--- config.mk ---
export PLATFORM = asap7
export DESIGN_NAME = flag_consumer
export DESIGN_NICKNAME = d
export VERILOG_FILES = /design/src/rtl/flag_consumer.sv
export SDC_FILE = /design/constraint.sdc
export NUM_CORES = 1
export LEC_CHECK = 0
export BUFFER_PORTS_ARGS = -buffer_cell BUFx4_ASAP7_75t_R
export CORE_AREA = 2.5 2.5 9.7 8.2
export CORNER = BC
export DETAILED_ROUTE_END_ITERATION = 12
export DIE_AREA = 0 0 12.2 10.7
export PLACE_DENSITY = 0.65
export SYNTH_ARGS = -nofsm -noshare
export SYNTH_HDL_FRONTEND = slang
export SYNTH_SLANG_ARGS = --single-unit
--- constraint.sdc ---
# times in ps, capacitances in fF
create_clock -name clk -period 560 [get_ports clk]
set_clock_uncertainty 10 [all_clocks]
set_input_delay 56 -clock clk [delete_from_list [all_inputs] [get_ports clk]]
set_output_delay 56 -clock clk [all_outputs]
set_load 5 [all_outputs]
--- src/rtl/flag_consumer.sv ---
`default_nettype none
// ============================================================================
// Module   : flag_consumer
// Purpose  : Consumer end of the flag set/unset protocol. Accepts a request
//            naming a subset of producer-owned status flags and waits until
//            all of them are set. It then presents a go token downstream.
//            Once the token is taken, it pulses the matching unset lines for
//            one cycle so that exactly those flags are cleared. The wait is
//            bounded: if the flags do not arrive in time, the request is
//            aborted with a one-cycle timeout pulse.
//
// Ports    : clk        rising-edge clock
//            rst        asynchronous, active-low reset
//            req_valid  request to wait on a flag subset
//            req_mask   flags required (sampled on the request handshake)
//            req_ready  block can accept a request (IDLE)
//            flags_in   current flag values from the flag registers
//            unset_out  one-cycle unset pulses back to the flag registers
//            go_valid   required flags were observed set
//            go_ready   downstream accepts the go token
//            timeout    one-cycle pulse, request aborted
//            busy       high in any state other than IDLE
//
// Revision : 1.0  initial release
// ============================================================================
module flag_consumer #(
    parameter int NFLAGS  = 4,
    parameter int TIMEOUT = 200,   // 0 disables the bounded wait
    parameter int CNT_W   = 8      // 2**CNT_W must cover TIMEOUT
) (
    input  logic              clk,
    input  logic              rst,
    input  logic              req_valid,
    input  logic [NFLAGS-1:0] req_mask,
    output logic              req_ready,
    input  logic [NFLAGS-1:0] flags_in,
    output logic [NFLAGS-1:0] unset_out,
    output logic              go_valid,
    input  logic              go_ready,
    output logic              timeout,
    output logic              busy
);

    typedef enum logic [1:0] {
        IDLE  = 2'd0,
        WAIT  = 2'd1,
        ISSUE = 2'd2,
        CLR   = 2'd3
    } state_t;

    localparam bit               TIMEOUT_EN = (TIMEOUT != 0);
    // Last WAIT cycle index that may still look for the flags.
    localparam logic [CNT_W-1:0] CNT_LAST   = CNT_W'((TIMEOUT != 0) ? (TIMEOUT - 1) : 0);

    state_t            state;
    logic [NFLAGS-1:0] mask;
    logic [CNT_W-1:0]  cnt;
    logic              sat;

    // An empty mask is trivially satisfied.
    assign sat = ((flags_in & mask) == mask);

    // All outputs are registered alongside the state. This keeps every
    // input-to-output path broken by a flop.
    always_ff @(posedge clk or negedge rst) begin
        if (!rst) begin
            state     <= IDLE;
            mask      <= '0;
            cnt       <= '0;
            unset_out <= '0;
            go_valid  <= 1'b0;
            timeout   <= 1'b0;
            busy      <= 1'b0;
            req_ready <= 1'b1;
        end else begin
            // Pulse outputs default low and are raised only on their transition.
            unset_out <= '0;
            timeout   <= 1'b0;
            case (state)
                IDLE: begin
                    if (req_valid) begin
                        mask      <= req_mask;
                        cnt       <= '0;
                        state     <= WAIT;
                        busy      <= 1'b1;
                        req_ready <= 1'b0;
                    end
                end
                WAIT: begin
                    // A satisfied wait wins over a same-cycle expiry.
                    if (sat) begin
                        state    <= ISSUE;
                        go_valid <= 1'b1;
                    end else if (TIMEOUT_EN && (cnt == CNT_LAST)) begin
                        state     <= IDLE;
                        timeout   <= 1'b1;
                        busy      <= 1'b0;
                        req_ready <= 1'b1;
                    end else begin
                        cnt <= cnt + CNT_W'(1);
                    end
                end
                ISSUE: begin
                    // Flags are committed once seen; they are not re-checked here.
                    if (go_ready) begin
                        state     <= CLR;
                        go_valid  <= 1'b0;
                        unset_out <= mask;
                    end
                end
                CLR: begin
                    state     <= IDLE;
                    busy      <= 1'b0;
                    req_ready <= 1'b1;
                end
                default: begin
                    state     <= IDLE;
                    go_valid  <= 1'b0;
                    busy      <= 1'b0;
                    req_ready <= 1'b1;
                end
            endcase
        end
    end

endmodule
`default_nettype wire

==> results of run 1 <==
==> cells in the mapped netlist <==
| cell | number | area share |
|---|---|---|
| AND2x2 | 5 | 0.026 |
| AND3x1 | 7 | 0.036 |
| AND4x1 | 1 | 0.0060 |
| AND5x1 | 1 | 0.0069 |
| AO211x2 | 1 | 0.014 |
| AO21x1 | 18 | 0.093 |
| AO21x2 | 3 | 0.018 |
| AO22x1 | 3 | 0.023 |
| AO32x1 | 2 | 0.014 |
| AOI211x1 | 2 | 0.021 |
| AOI21x1 | 1 | 0.0069 |
| AOI22x1 | 1 | 0.0086 |
| BUFx6f | 4 | 0.035 |
| DFFASRHQNx1 | 22 | 0.49 |
| INVx1 | 18 | 0.047 |
| INVx3 | 1 | 0.0043 |
| NAND2x1 | 2 | 0.010 |
| NOR2x1 | 10 | 0.052 |
| NOR3x1 | 1 | 0.0095 |
| OA211x2 | 1 | 0.0069 |
| OA22x2 | 2 | 0.017 |
| OAI22x1 | 1 | 0.0086 |
| OR2x2 | 2 | 0.010 |
| OR3x1 | 3 | 0.016 |
| OR5x1 | 2 | 0.014 |
| TIEHIx1 | 1 | 0.0026 |
==> power groups by stage <==
stage / clock network [mW] / registers (mW) / logic (mW)
floorplan: 0 / 0.0812 / 0.0971
global placement: 0 / 0.0881 / 0.0959
detailed placement: 0 / 0.0885 / 0.0972
CTS: 0.0341 / 0.0870 / 0.0973
global route: 0.0356 / 0.0886 / 0.101
finish: 0.0335 / 0.0872 / 0.0965
==> registers in the layout (all words and copies together), names as in the netlist <==
register / cells
mask: 4
unset_out: 4
req_ready: 1
timeout: 1
cnt: 8
busy: 1
state: 2
go_valid: 1
==> path summary, 6_finish.rpt <==
kind	depth (start not counted)	start	endpoint	slack, ps
min	1	rst	unset_out[0]	12
max	5	state[0]	cnt[1]	348
max in group asynchronous	1	rst	req_ready	500
max reg2reg	5	state[0]	cnt[1]	348
min reg2reg	1	req_ready	req_ready	31
min in group clk	2	req_mask[3]	mask[3]	26
==> critical path, stage by stage (launching register included) <==
cell and delay [ps]:
DFFASRHQNx1 68, AND3x1 48, INVx3 8, AO32x1 37, AO21x1 21, AO21x2 16
==> stage by stage <==
step	instances	hold slack [ps]	util
CTS	195	12.7	0.538
global route	195	11.5	0.538
detailed placement	191	31.3	0.528
finish	195	12.2	0.538
floorplan	136	20.2	-
global placement	191	30.3	0.528
==> area by class of cell <==
type | count | area (um^2)
Fill cell | 216 | 17.8
Sequential cell | 22 | 8.34
Multi-Input combinational cell | 69 | 7.06
Timing Repair Buffer | 19 | 1.94
Tap cell | 40 | 1.17
Tie cell | 22 | 0.962
Inverter | 19 | 0.860
Clock buffer | 4 | 0.394
==> cell families (layout without fill, tap and decap cells) <==
| kind of cell | count (synthesis) | in the layout | synth area share |
|---|---|---|---|
| other cells | 1 | 22 | 0.00259 |
| compound gates | 35 | 35 | 0.231 |
| simple gates | 34 | 34 | 0.187 |
| buf+inv | 23 | 42 | 0.0855 |
| flops | 22 | 22 | 0.494 |
==> layer usage <==
layer / track usage / wire length (um) / part of all wire
M7: 0 / 0 / 0
M6: 0 / 0 / 0
M2: 0.0676 / 132 / 0.42
M3: 0.0513 / 141 / 0.45
M5: 0.00924 / 15 / 0.048
M4: 0.0158 / 24 / 0.077
==> reports/qor.txt, run 1 <==
outcome: completed
Layout Area Growth over Synthesis: 22.7%
Data required, critical path: 585 ps
first-pass GRT wire length: 492 um
CTS tree: built
Fin Setup TNS: 0 ps
Ports: 20
Initial DRC Count: 52
htree depth: 1
Slew headroom: 0.791
Worst-Skew Late Latency: 36 ps
Cell Int Power: 0.127 mW
DRC Markers: 0
Final Critical Period: 212 ps
yosys warns: 1
commonest cells after routing, fill and taps aside: DFFASRHQNx1, TIEHIx1, BUFx4
Netlist cell types: 26
Critical Path Source Type: register
placement row count: 20
Hold WC Path Type: input port to async pin
Psw: 0.0898 mW
# port buffers: 19
share of cells above drive strength 1: 0.245
CP Max Fanout: 10
CTS resizes: 0
clock-pin slew on the worst setup and hold paths: 27 ps
final slew viol count: 0
global route overflow: 0
Core ar.: 38.5 um^2
Fin. Hold Viols: 0
Avg Cell Area, Syn: 0.147 um^2
final wirelength: 313 um
pwr dens: 10500 nW/um^2
post-cts hold buffer count: 0
DRT Pass-1 Iters: 2
MaxCap Viol Count: 0
Starting Density: 0.439
Post-DRT Antenna Nets: 0
Root Driver: BUFx2
vias in the first global route: 1031
Comb power frac: 0.444
Placer Congestion: 0.507
total number of vias: 1167
die height: 10.7 um
overall power: 0.217 mW
Diodes inserted: 0
Final setup viols: 0
Critical Path End Type: register
final HPWL from detailed placement: 248 um
VDD IR max: 2.34 mV
Seq cells post-synth: 22
Flop pwr share: 0.401
unrepaired setup endpoints after global routing: no
post-CTS setup buffers: 0
clock tree buffer depth: 2
vias per inst: 5.98
crit path kind: register to register
die area: 131 um^2
Design Area, Final: 20.7 um^2
pin count of the biggest net entering global routing: 23
fin nets: 168
clock network power share: 0.154
worst path arrival time: 237 ps
P_leak: 9.04 nW
die width: 12.2 um
pre-CTS setup slack: 344 ps
setup ws final: 348 ps
part of the Yosys area used for sequential elements: 0.494
Sw Ratio: 0.414
Post-Synthesis Cell Area: 16.9 um^2
Post-Syn Instances: 115
Avg WL per Cell: 1.61 um
TritonCTS Buffers: 3
placed inst area: 20.3 um^2
fin crit share: 0.379
slew at the pin with the worst max-slew slack: 67.0 ps
aggregate global-route resource usage: 0.0294
Clock Sinks: 22
f_max: 4.72 GHz
(Power assumes the default switching activity.)
==> run 2, diff against run 1 <==
--- a/config.mk
+++ b/config.mk
@@ -5,11 +5,12 @@
 export SDC_FILE = /design/constraint.sdc
 export NUM_CORES = 1
 export LEC_CHECK = 0
+export ABC_AREA = 1
 export BUFFER_PORTS_ARGS = -buffer_cell BUFx4_ASAP7_75t_R
-export CORE_AREA = 2.5 2.5 9.7 8.2
+export CORE_AREA = 2.5 2.5 10.3 8.6
 export CORNER = BC
 export DETAILED_ROUTE_END_ITERATION = 12
-export DIE_AREA = 0 0 12.2 10.7
+export DIE_AREA = 0 0 12.8 11.1
 export PLACE_DENSITY = 0.65
 export SYNTH_ARGS = -nofsm -noshare
 export SYNTH_HDL_FRONTEND = slang
==> constraint.sdc (replaced) <==
# times in ps, capacitances in fF
create_clock -name clk -period 210 [get_ports clk]
set_clock_uncertainty 10 [all_clocks]
set_input_delay 21 -clock clk [delete_from_list [all_inputs] [get_ports clk]]
set_output_delay 21 -clock clk [all_outputs]
set_load 5 [all_outputs]
==> run 2 against run 1 <==
Sequential power grew to 3.2 times the previous value. Cell area grew 20%. Wire length grew 15%. Power grew to 3.6 times the previous value. Global-route usage grew 0.29 points. Final cell count grew 24%. Sequential share of layout area shrank 6.7 points. Register-to-register slack lost 330 ps. Worst setup slack lost 330 ps. Area after synthesis grew 18%. Die area grew 8.8%. Hold slack lost 10 ps. Critical path type unchanged. Largest cell class is now multi-input combinational cells. Highest routed layer unchanged.
==> reports/qor.txt, run 2 <==
outcome: completed
die height: 11.1 um (+3.7%)
Post-Synthesis Cell Area: 20.0 um^2 (+18%)
commonest non-fill, non-tap cell in the layout: NOR2x1
TritonCTS Buffers: 3 (unchanged)
Slew headroom: 0.780 (-0.0109)
pre-CTS setup slack: 23.7 ps (-321 ps)
share of cells above drive strength 1: 0.261 (+0.0161)
largest registers: cnt x8, mask x4, unset_out x4
total placed cells including tap cells: 229 (+20%)
Netlist cell types: 23 (-12%)
max reg flops: 8 (unchanged)
Avg Cell Area, Syn: 0.135 um^2 (-7.9%)
die area: 142 um^2 (+8.8%)
MaxCap Viol Count: 0 (unchanged)
P_leak: 11.7 nW (+29%)
Placer Congestion: 0.510 (+0.53%)
fin crit share: 0.917 (+0.538)
depth of the worst register-to-register path: 5 (unchanged)
Ports: 20 (unchanged)
final HPWL from detailed placement: 293 um (+18%)
unrepaired setup endpoints after global routing: no
Worst R2R Start: state[1]
slew at the pin with the worst max-slew slack: 70.5 ps (+3.49 ps)
global route overflow: 0 (unchanged)
final slew viol count: 0 (unchanged)
VDD IR max: 8.09 mV (+250%)
part of the Yosys area used for sequential elements: 0.417 (-0.0770)
crit path kind: register to register
crit path launch: state[1]
post-cts hold buffer count: 6 (+6)
Final Critical Period: 192 ps (-19.5 ps)
Sw Ratio: 0.503 (+0.0898)
Psw: 0.389 mW (+330%)
DRT Pass-1 Iters: 2 (unchanged)
Root Driver: BUFx2
CP Max Fanout: 10 (unchanged)
worst path arrival time: 205 ps (-31 ps)
WHS: 2.18 ps (-10.1 ps)
fin cells: 241 (+24%)
top post-synthesis cells by count: NOR2x1, DFFASRHQNx1, INVx1, NAND2x1, OAI21x1
Yosys top cell area share: 0.417 (-0.0770)
Starting Density: 0.457 (+0.0182)
clock tree buffer depth: 2 (unchanged)
Clock Sinks: 22 (unchanged)
Async SR Flop Fraction: 1.00 (unchanged)
Fin. Hold Viols: 0 (unchanged)
clock network power share: 0.095 (-0.059)
final cell utilization of the core: 0.567 (+0.0288)
most frequent cell after synthesis: NOR2x1
Layout Area Growth over Synthesis: 24.1%
Biggest register: cnt
filler cell count: 253 (+17%)
CTS tree: built
pwr dens: 31100 nW/um^2 (+200%)
pin count of the biggest net entering global routing: 23 (unchanged)
Final setup viols: 0 (unchanged)
Cell Int Power: 0.383 mW (+200%)
routed wl M3: 151 um (+7.1%)
f_max: 5.20 GHz (+10%)
Critical Path Source Type: register
Hold WC Path Type: input port to register
placement row count: 21 (+5.0%)
Fin Setup TNS: 0 ps (unchanged)
total number of vias: 1298 (+11%)
Post-synth top flop: DFFASRHQNx1
final wirelength: 359 um (+15%)
DR WL M4: 33 um (+38%)
top post-synthesis cells by area: DFFASRHQNx1, NOR2x1, OAI21x1, NAND2x1, INVx1
DRC Markers: 0 (unchanged)
cell taking the most area after synthesis: DFFASRHQNx1
commonest cells after routing, fill and taps aside: NOR2x1, INVx1, DFFASRHQNx1, TIEHIx1, BUFx4
die width: 12.8 um (+4.9%)
vias in the first global route: 1265 (+23%)
R2R Path End: cnt[1]
Worst-Skew Late Latency: 36 ps (about the same)
Worst R2R Setup Slack: 18 ps (-330 ps)
yosys warns: 1 (unchanged)
CTS resizes: 0 (unchanged)
Diodes inserted: 0 (unchanged)
post-CTS setup buffers: 0 (unchanged)
Post-Syn Instances: 148 (+29%)
Avg WL per Cell: 1.49 um (-7.2%)
setup ws final: 17.5 ps (-330 ps)
Data required, critical path: 223 ps (-362 ps)
Flop pwr share: 0.356 (-0.045)
Core ar.: 43.8 um^2 (+14%)
wl on M2: 150 um (+14%)
Post-DRT Antenna Nets: 0 (unchanged)
fin nets: 212 (+26%)
aggregate global-route resource usage: 0.0323 (+0.00291)
# port buffers: 19 (unchanged)
first-pass GRT wire length: 601 um (+22%)
vias per inst: 5.39 (-10%)
clock-pin slew on the worst setup and hold paths: 29 ps (about the same)
Critical Path End Type: register
Seq cells post-synth: 22 (unchanged)
Comb power frac: 0.549 (+0.105)
worst setup path end: cnt[1]
Initial DRC Count: 33 (-37%)
htree depth: 1 (unchanged)
[run 2: cell types whose count changed after synthesis, moves of 4 or more]
| cell | change |
|---|---|
| OAI21x1 | +18 |
| NAND2x1 | +16 |
| NOR2x1 | +15 |
| AO21x1 | -11 |
| NOR2x2 | +6 |
| AOI21x1 | +5 |
| AND2x2 | -4 |
| AND3x1 | -4 |
| INVx1 | +4 |
[run 2: kinds of logic (layout without fill, tap and decap cells)]
group                  count (synthesis)  after routing  share of synthesized area
AO/OA/AOI/OAI                         36             36                      0.201
AND/OR/NAND/NOR                       56             56                      0.276
XOR/XNOR                               3              3                     0.0241
buffers and inverters                 30             60                     0.0794
flip-flops                            22             22                      0.417
other                                  1             22                    0.00219
[run 2: power groups by stage]
stage | sequential (mW) | combinational, mW | clock, mW
floorplan | 0.266 | 0.373 | 0
global placement | 0.278 | 0.420 | 0
detailed placement | 0.280 | 0.423 | 0
CTS | 0.275 | 0.427 | 0.0757
global route | 0.280 | 0.447 | 0.0801
finish | 0.275 | 0.424 | 0.0734
[run 2: layer usage]
layer  track usage  vias to the layer above  part of all wire
M7               0                        -                 0
M6               0                        0                 0
M5          0.0164                        0             0.064
M4          0.0134                       17             0.092
M3          0.0558                       55              0.42
M2          0.0733                      689              0.42
M1               -                      537                 -
[run 2: layout make-up]
type	instances	area, um^2	area share
Multi-Input combinational cell	95	10.0	0.404
Sequential cell	22	8.34	0.336
Timing Repair Buffer	28	2.61	0.105
Inverter	28	1.37	0.0552
Tap cell	42	1.22	0.0493
Tie cell	22	0.962	0.0388
Clock buffer	3	0.219	0.00881
Clock inverter	1	0.0729	0.00294
[run 2: worst min path at each step]
stage / from / end / slack (ps) / cells after the start
floorplan: rst / req_ready / -15 / 0
global placement: rst / cnt[0] / 20 / 1
detailed placement: rst / cnt[3] / 20 / 1
CTS: req_mask[0] / mask[0] / 0.6 / 3
global route: req_mask[2] / mask[2] / 0.2 / 3
finish: req_mask[1] / mask[1] / 2 / 3
[run 2: per-stage QoR]
step / total power [mW] / cell area (um^2)
after floorplan: 0.639 / 20.9
after global placement: 0.697 / 24.0
after detailed placement: 0.702 / 24.0
after CTS: 0.777 / 24.7
after global routing: 0.807 / 24.8
final: 0.772 / 24.8
[run 2: worst max-delay path: stages, from the launching register on]
cell and delay, ps:
DFFASRHQNx1 59, INVx2 15, NOR2x2 26, NAND3x2 26, OAI21x1 26, OAI21x1 15
==> run 3, diff against run 2 <==
--- a/config.mk
+++ b/config.mk
@@ -12,6 +12,7 @@
 export DETAILED_ROUTE_END_ITERATION = 12
 export DIE_AREA = 0 0 12.8 11.1
 export PLACE_DENSITY = 0.65
+export RECOVER_POWER = 50
 export SYNTH_ARGS = -nofsm -noshare
 export SYNTH_HDL_FRONTEND = slang
 export SYNTH_SLANG_ARGS = --single-unit
==> constraint.sdc (replaced) <==
# times in ps, capacitances in fF
create_clock -name clk -period 190 [get_ports clk]
set_clock_uncertainty 10 [all_clocks]
set_input_delay 19 -clock clk [delete_from_list [all_inputs] [get_ports clk]]
set_output_delay 19 -clock clk [all_outputs]
set_load 5 [all_outputs]
==> run 3 against run 2 <==
Final cell count increased by 3.3%. Register-to-register slack got worse by 13 ps. Via count increased by 4.0%. Critical path depth decreased by 1. Hold slack improved by 2.0 ps. Power increased by 15%. Flip-flop and latch count unchanged. Cell area increased by 3.1%. Die area unchanged. Critical endpoint is now cnt[4]. Largest cell class unchanged. Largest power group unchanged. Highest routed layer unchanged.
==> reports/qor.txt, run 3 (synthesized netlist as in run 2, its figures left out) <==
outcome: completed
hold path depth: 3 (unchanged)
Comb power frac: 0.555 (+0.006)
Hold WC Path Type: input port to register
CP Max Fanout: 8 (-2)
routed wl M3: 164 um (+8.6%)
Flop pwr share: 0.335 (-0.021)
delay-heaviest family, CP: flip-flops
Slowest cell on crit path: DFFASRHQNx1
die width: 12.8 um (unchanged)
vias in the first global route: 1283 (+1.4%)
pin count of the biggest net entering global routing: 23 (unchanged)
unrepaired setup endpoints after global routing: no
Sw Ratio: 0.482 (-0.0212)
TritonCTS Buffers: 3 (unchanged)
WHS: 4.18 ps (+2.00 ps)
CTS tree: built
Diodes inserted: 0 (unchanged)
Root Driver: BUFx2
Clock Sinks: 22 (unchanged)
Final Critical Period: 185 ps (-7.05 ps)
Fin. Hold Viols: 0 (unchanged)
Data required, critical path: 202 ps (-21 ps)
pwr dens: 34800 nW/um^2 (+12%)
Initial DRC Count: 27 (-18%)
clock-pin slew on the worst setup and hold paths: 28 ps (about the same)
share of cells above drive strength 1: 0.290 (+0.0285)
Worst-Skew Late Latency: 36 ps (about the same)
vias per inst: 5.42 (+0.66%)
Biggest register: cnt
CP peak stage delay: 62 ps (+3 ps)
htree depth: 1 (unchanged)
P_leak: 12.5 nW (+7.4%)
Ports: 20 (unchanged)
Placer Congestion: 0.520 (+2.0%)
global route overflow: 0 (unchanged)
final slew viol count: 0 (unchanged)
worst path arrival time: 197 ps (-8 ps)
DRT Pass-1 Iters: 2 (unchanged)
commonest non-fill, non-tap cell in the layout: NOR2x1
CP cell instances: NOR2x2, NAND3x2, OAI21x1, OAI21x1
Final setup viols: 0 (unchanged)
Starting Density: 0.457 (unchanged)
crit path kind: register to register
die area: 142 um^2 (unchanged)
Core ar.: 43.8 um^2 (unchanged)
Critical Path End Type: register
placement row count: 21 (unchanged)
# port buffers: 19 (unchanged)
aggregate global-route resource usage: 0.0321 (-0.000230)
Avg WL per Cell: 1.47 um (-1.3%)
Layout Area Growth over Synthesis: 28.0%
post-CTS setup buffers: 0 (unchanged)
depth of the worst register-to-register path: 4 (-1)
Psw: 0.429 mW (+10%)
DRC Markers: 0 (unchanged)
VDD IR max: 9.29 mV (+15%)
total number of vias: 1350 (+4.0%)
final cell utilization of the core: 0.585 (+0.0176)
crit path buf inv count: 0 (-1)
final wirelength: 366 um (+1.9%)
Cell Int Power: 0.461 mW (+20%)
first-pass GRT wire length: 591 um (-1.7%)
Critical Path Most Common Cell: OAI21x1
Slew headroom: 0.772 (-0.00805)
MaxCap Viol Count: 0 (unchanged)
total placed cells including tap cells: 235 (+2.6%)
die height: 11.1 um (unchanged)
wl on M2: 155 um (+3.3%)
Fin Setup TNS: 0 ps (unchanged)
commonest cells after routing, fill and taps aside: NOR2x1, INVx1, DFFASRHQNx1, TIEHIx1, BUFx4
Critical Path Source Type: register
f_max: 5.39 GHz (+3.8%)
largest registers: cnt x8, mask x4, unset_out x4
clock tree buffer depth: 2 (unchanged)
clock network power share: 0.110 (+0.015)
Top Layer Used: M5
DR WL M4: 29 um (-12%)
final HPWL from detailed placement: 301 um (+2.6%)
max reg flops: 8 (unchanged)
Post-DRT Antenna Nets: 0 (unchanged)
fin crit share: 0.976 (+0.0594)
cell depth of the worst setup path: 4 (-1)
fin nets: 220 (+3.8%)
fin cells: 249 (+3.3%)
slew at the pin with the worst max-slew slack: 73.1 ps (+2.58 ps)
-- run 3: tightest hold or removal path, cell delays in order --
cell    delay [ps]
BUFx4           16
OA21x2          16
AO21x1          14
-- run 3: power by group through the flow --
stage | Combinational, mW | Clock (mW) | Sequential (mW)
after floorplan | 0.412 | 0 | 0.294
after global placement | 0.491 | 0 | 0.301
after detailed placement | 0.493 | 0 | 0.303
after CTS | 0.499 | 0.100 | 0.299
after global routing | 0.518 | 0.104 | 0.304
final | 0.494 | 0.0975 | 0.298
-- run 3: repair_timing --
item	CTS	global route
gates resized for setup	0	0
hold endpoints to repair	26	0
setup endpoints to repair	0	2
hold buffers	10	0
-- run 3: layer usage --
metal / track usage / vias up
M7: 0 / -
M6: 0 / 0
M5: 0.00889 / 0
M4: 0.0157 / 17
M3: 0.0584 / 51
M2: 0.0737 / 729
M1: - / 553
-- run 3: final timing paths --
path	end	start	slack [ps]
max	cnt[4]	state[0]	5
min	state[0]	go_ready	4
max reg2reg	cnt[4]	state[0]	5
min reg2reg	req_ready	req_ready	30
max in group asynchronous	req_ready	rst	130
min in group asynchronous	cnt[2]	rst	5
-- run 3: cell type report --
class                           instances  area (um^2)
Fill cell                             252         18.2
Multi-Input combinational cell         95         10.0
Sequential cell                        22         8.34
Timing Repair Buffer                   36         3.28
Inverter                               28         1.37
Tap cell                               42         1.22
Tie cell                               22        0.962
Clock buffer                            4        0.394
-- run 3: stage by stage --
step / setup WS [ps] / total power [mW] / instance area, um^2
final: 4.58 / 0.890 / 25.6
after global routing: 0.807 / 0.926 / 25.6
after CTS: 4.30 / 0.898 / 25.6
after detailed placement: 7.33 / 0.797 / 24.5
after global placement: 10.7 / 0.792 / 24.5
after floorplan: 16.0 / 0.706 / 20.9
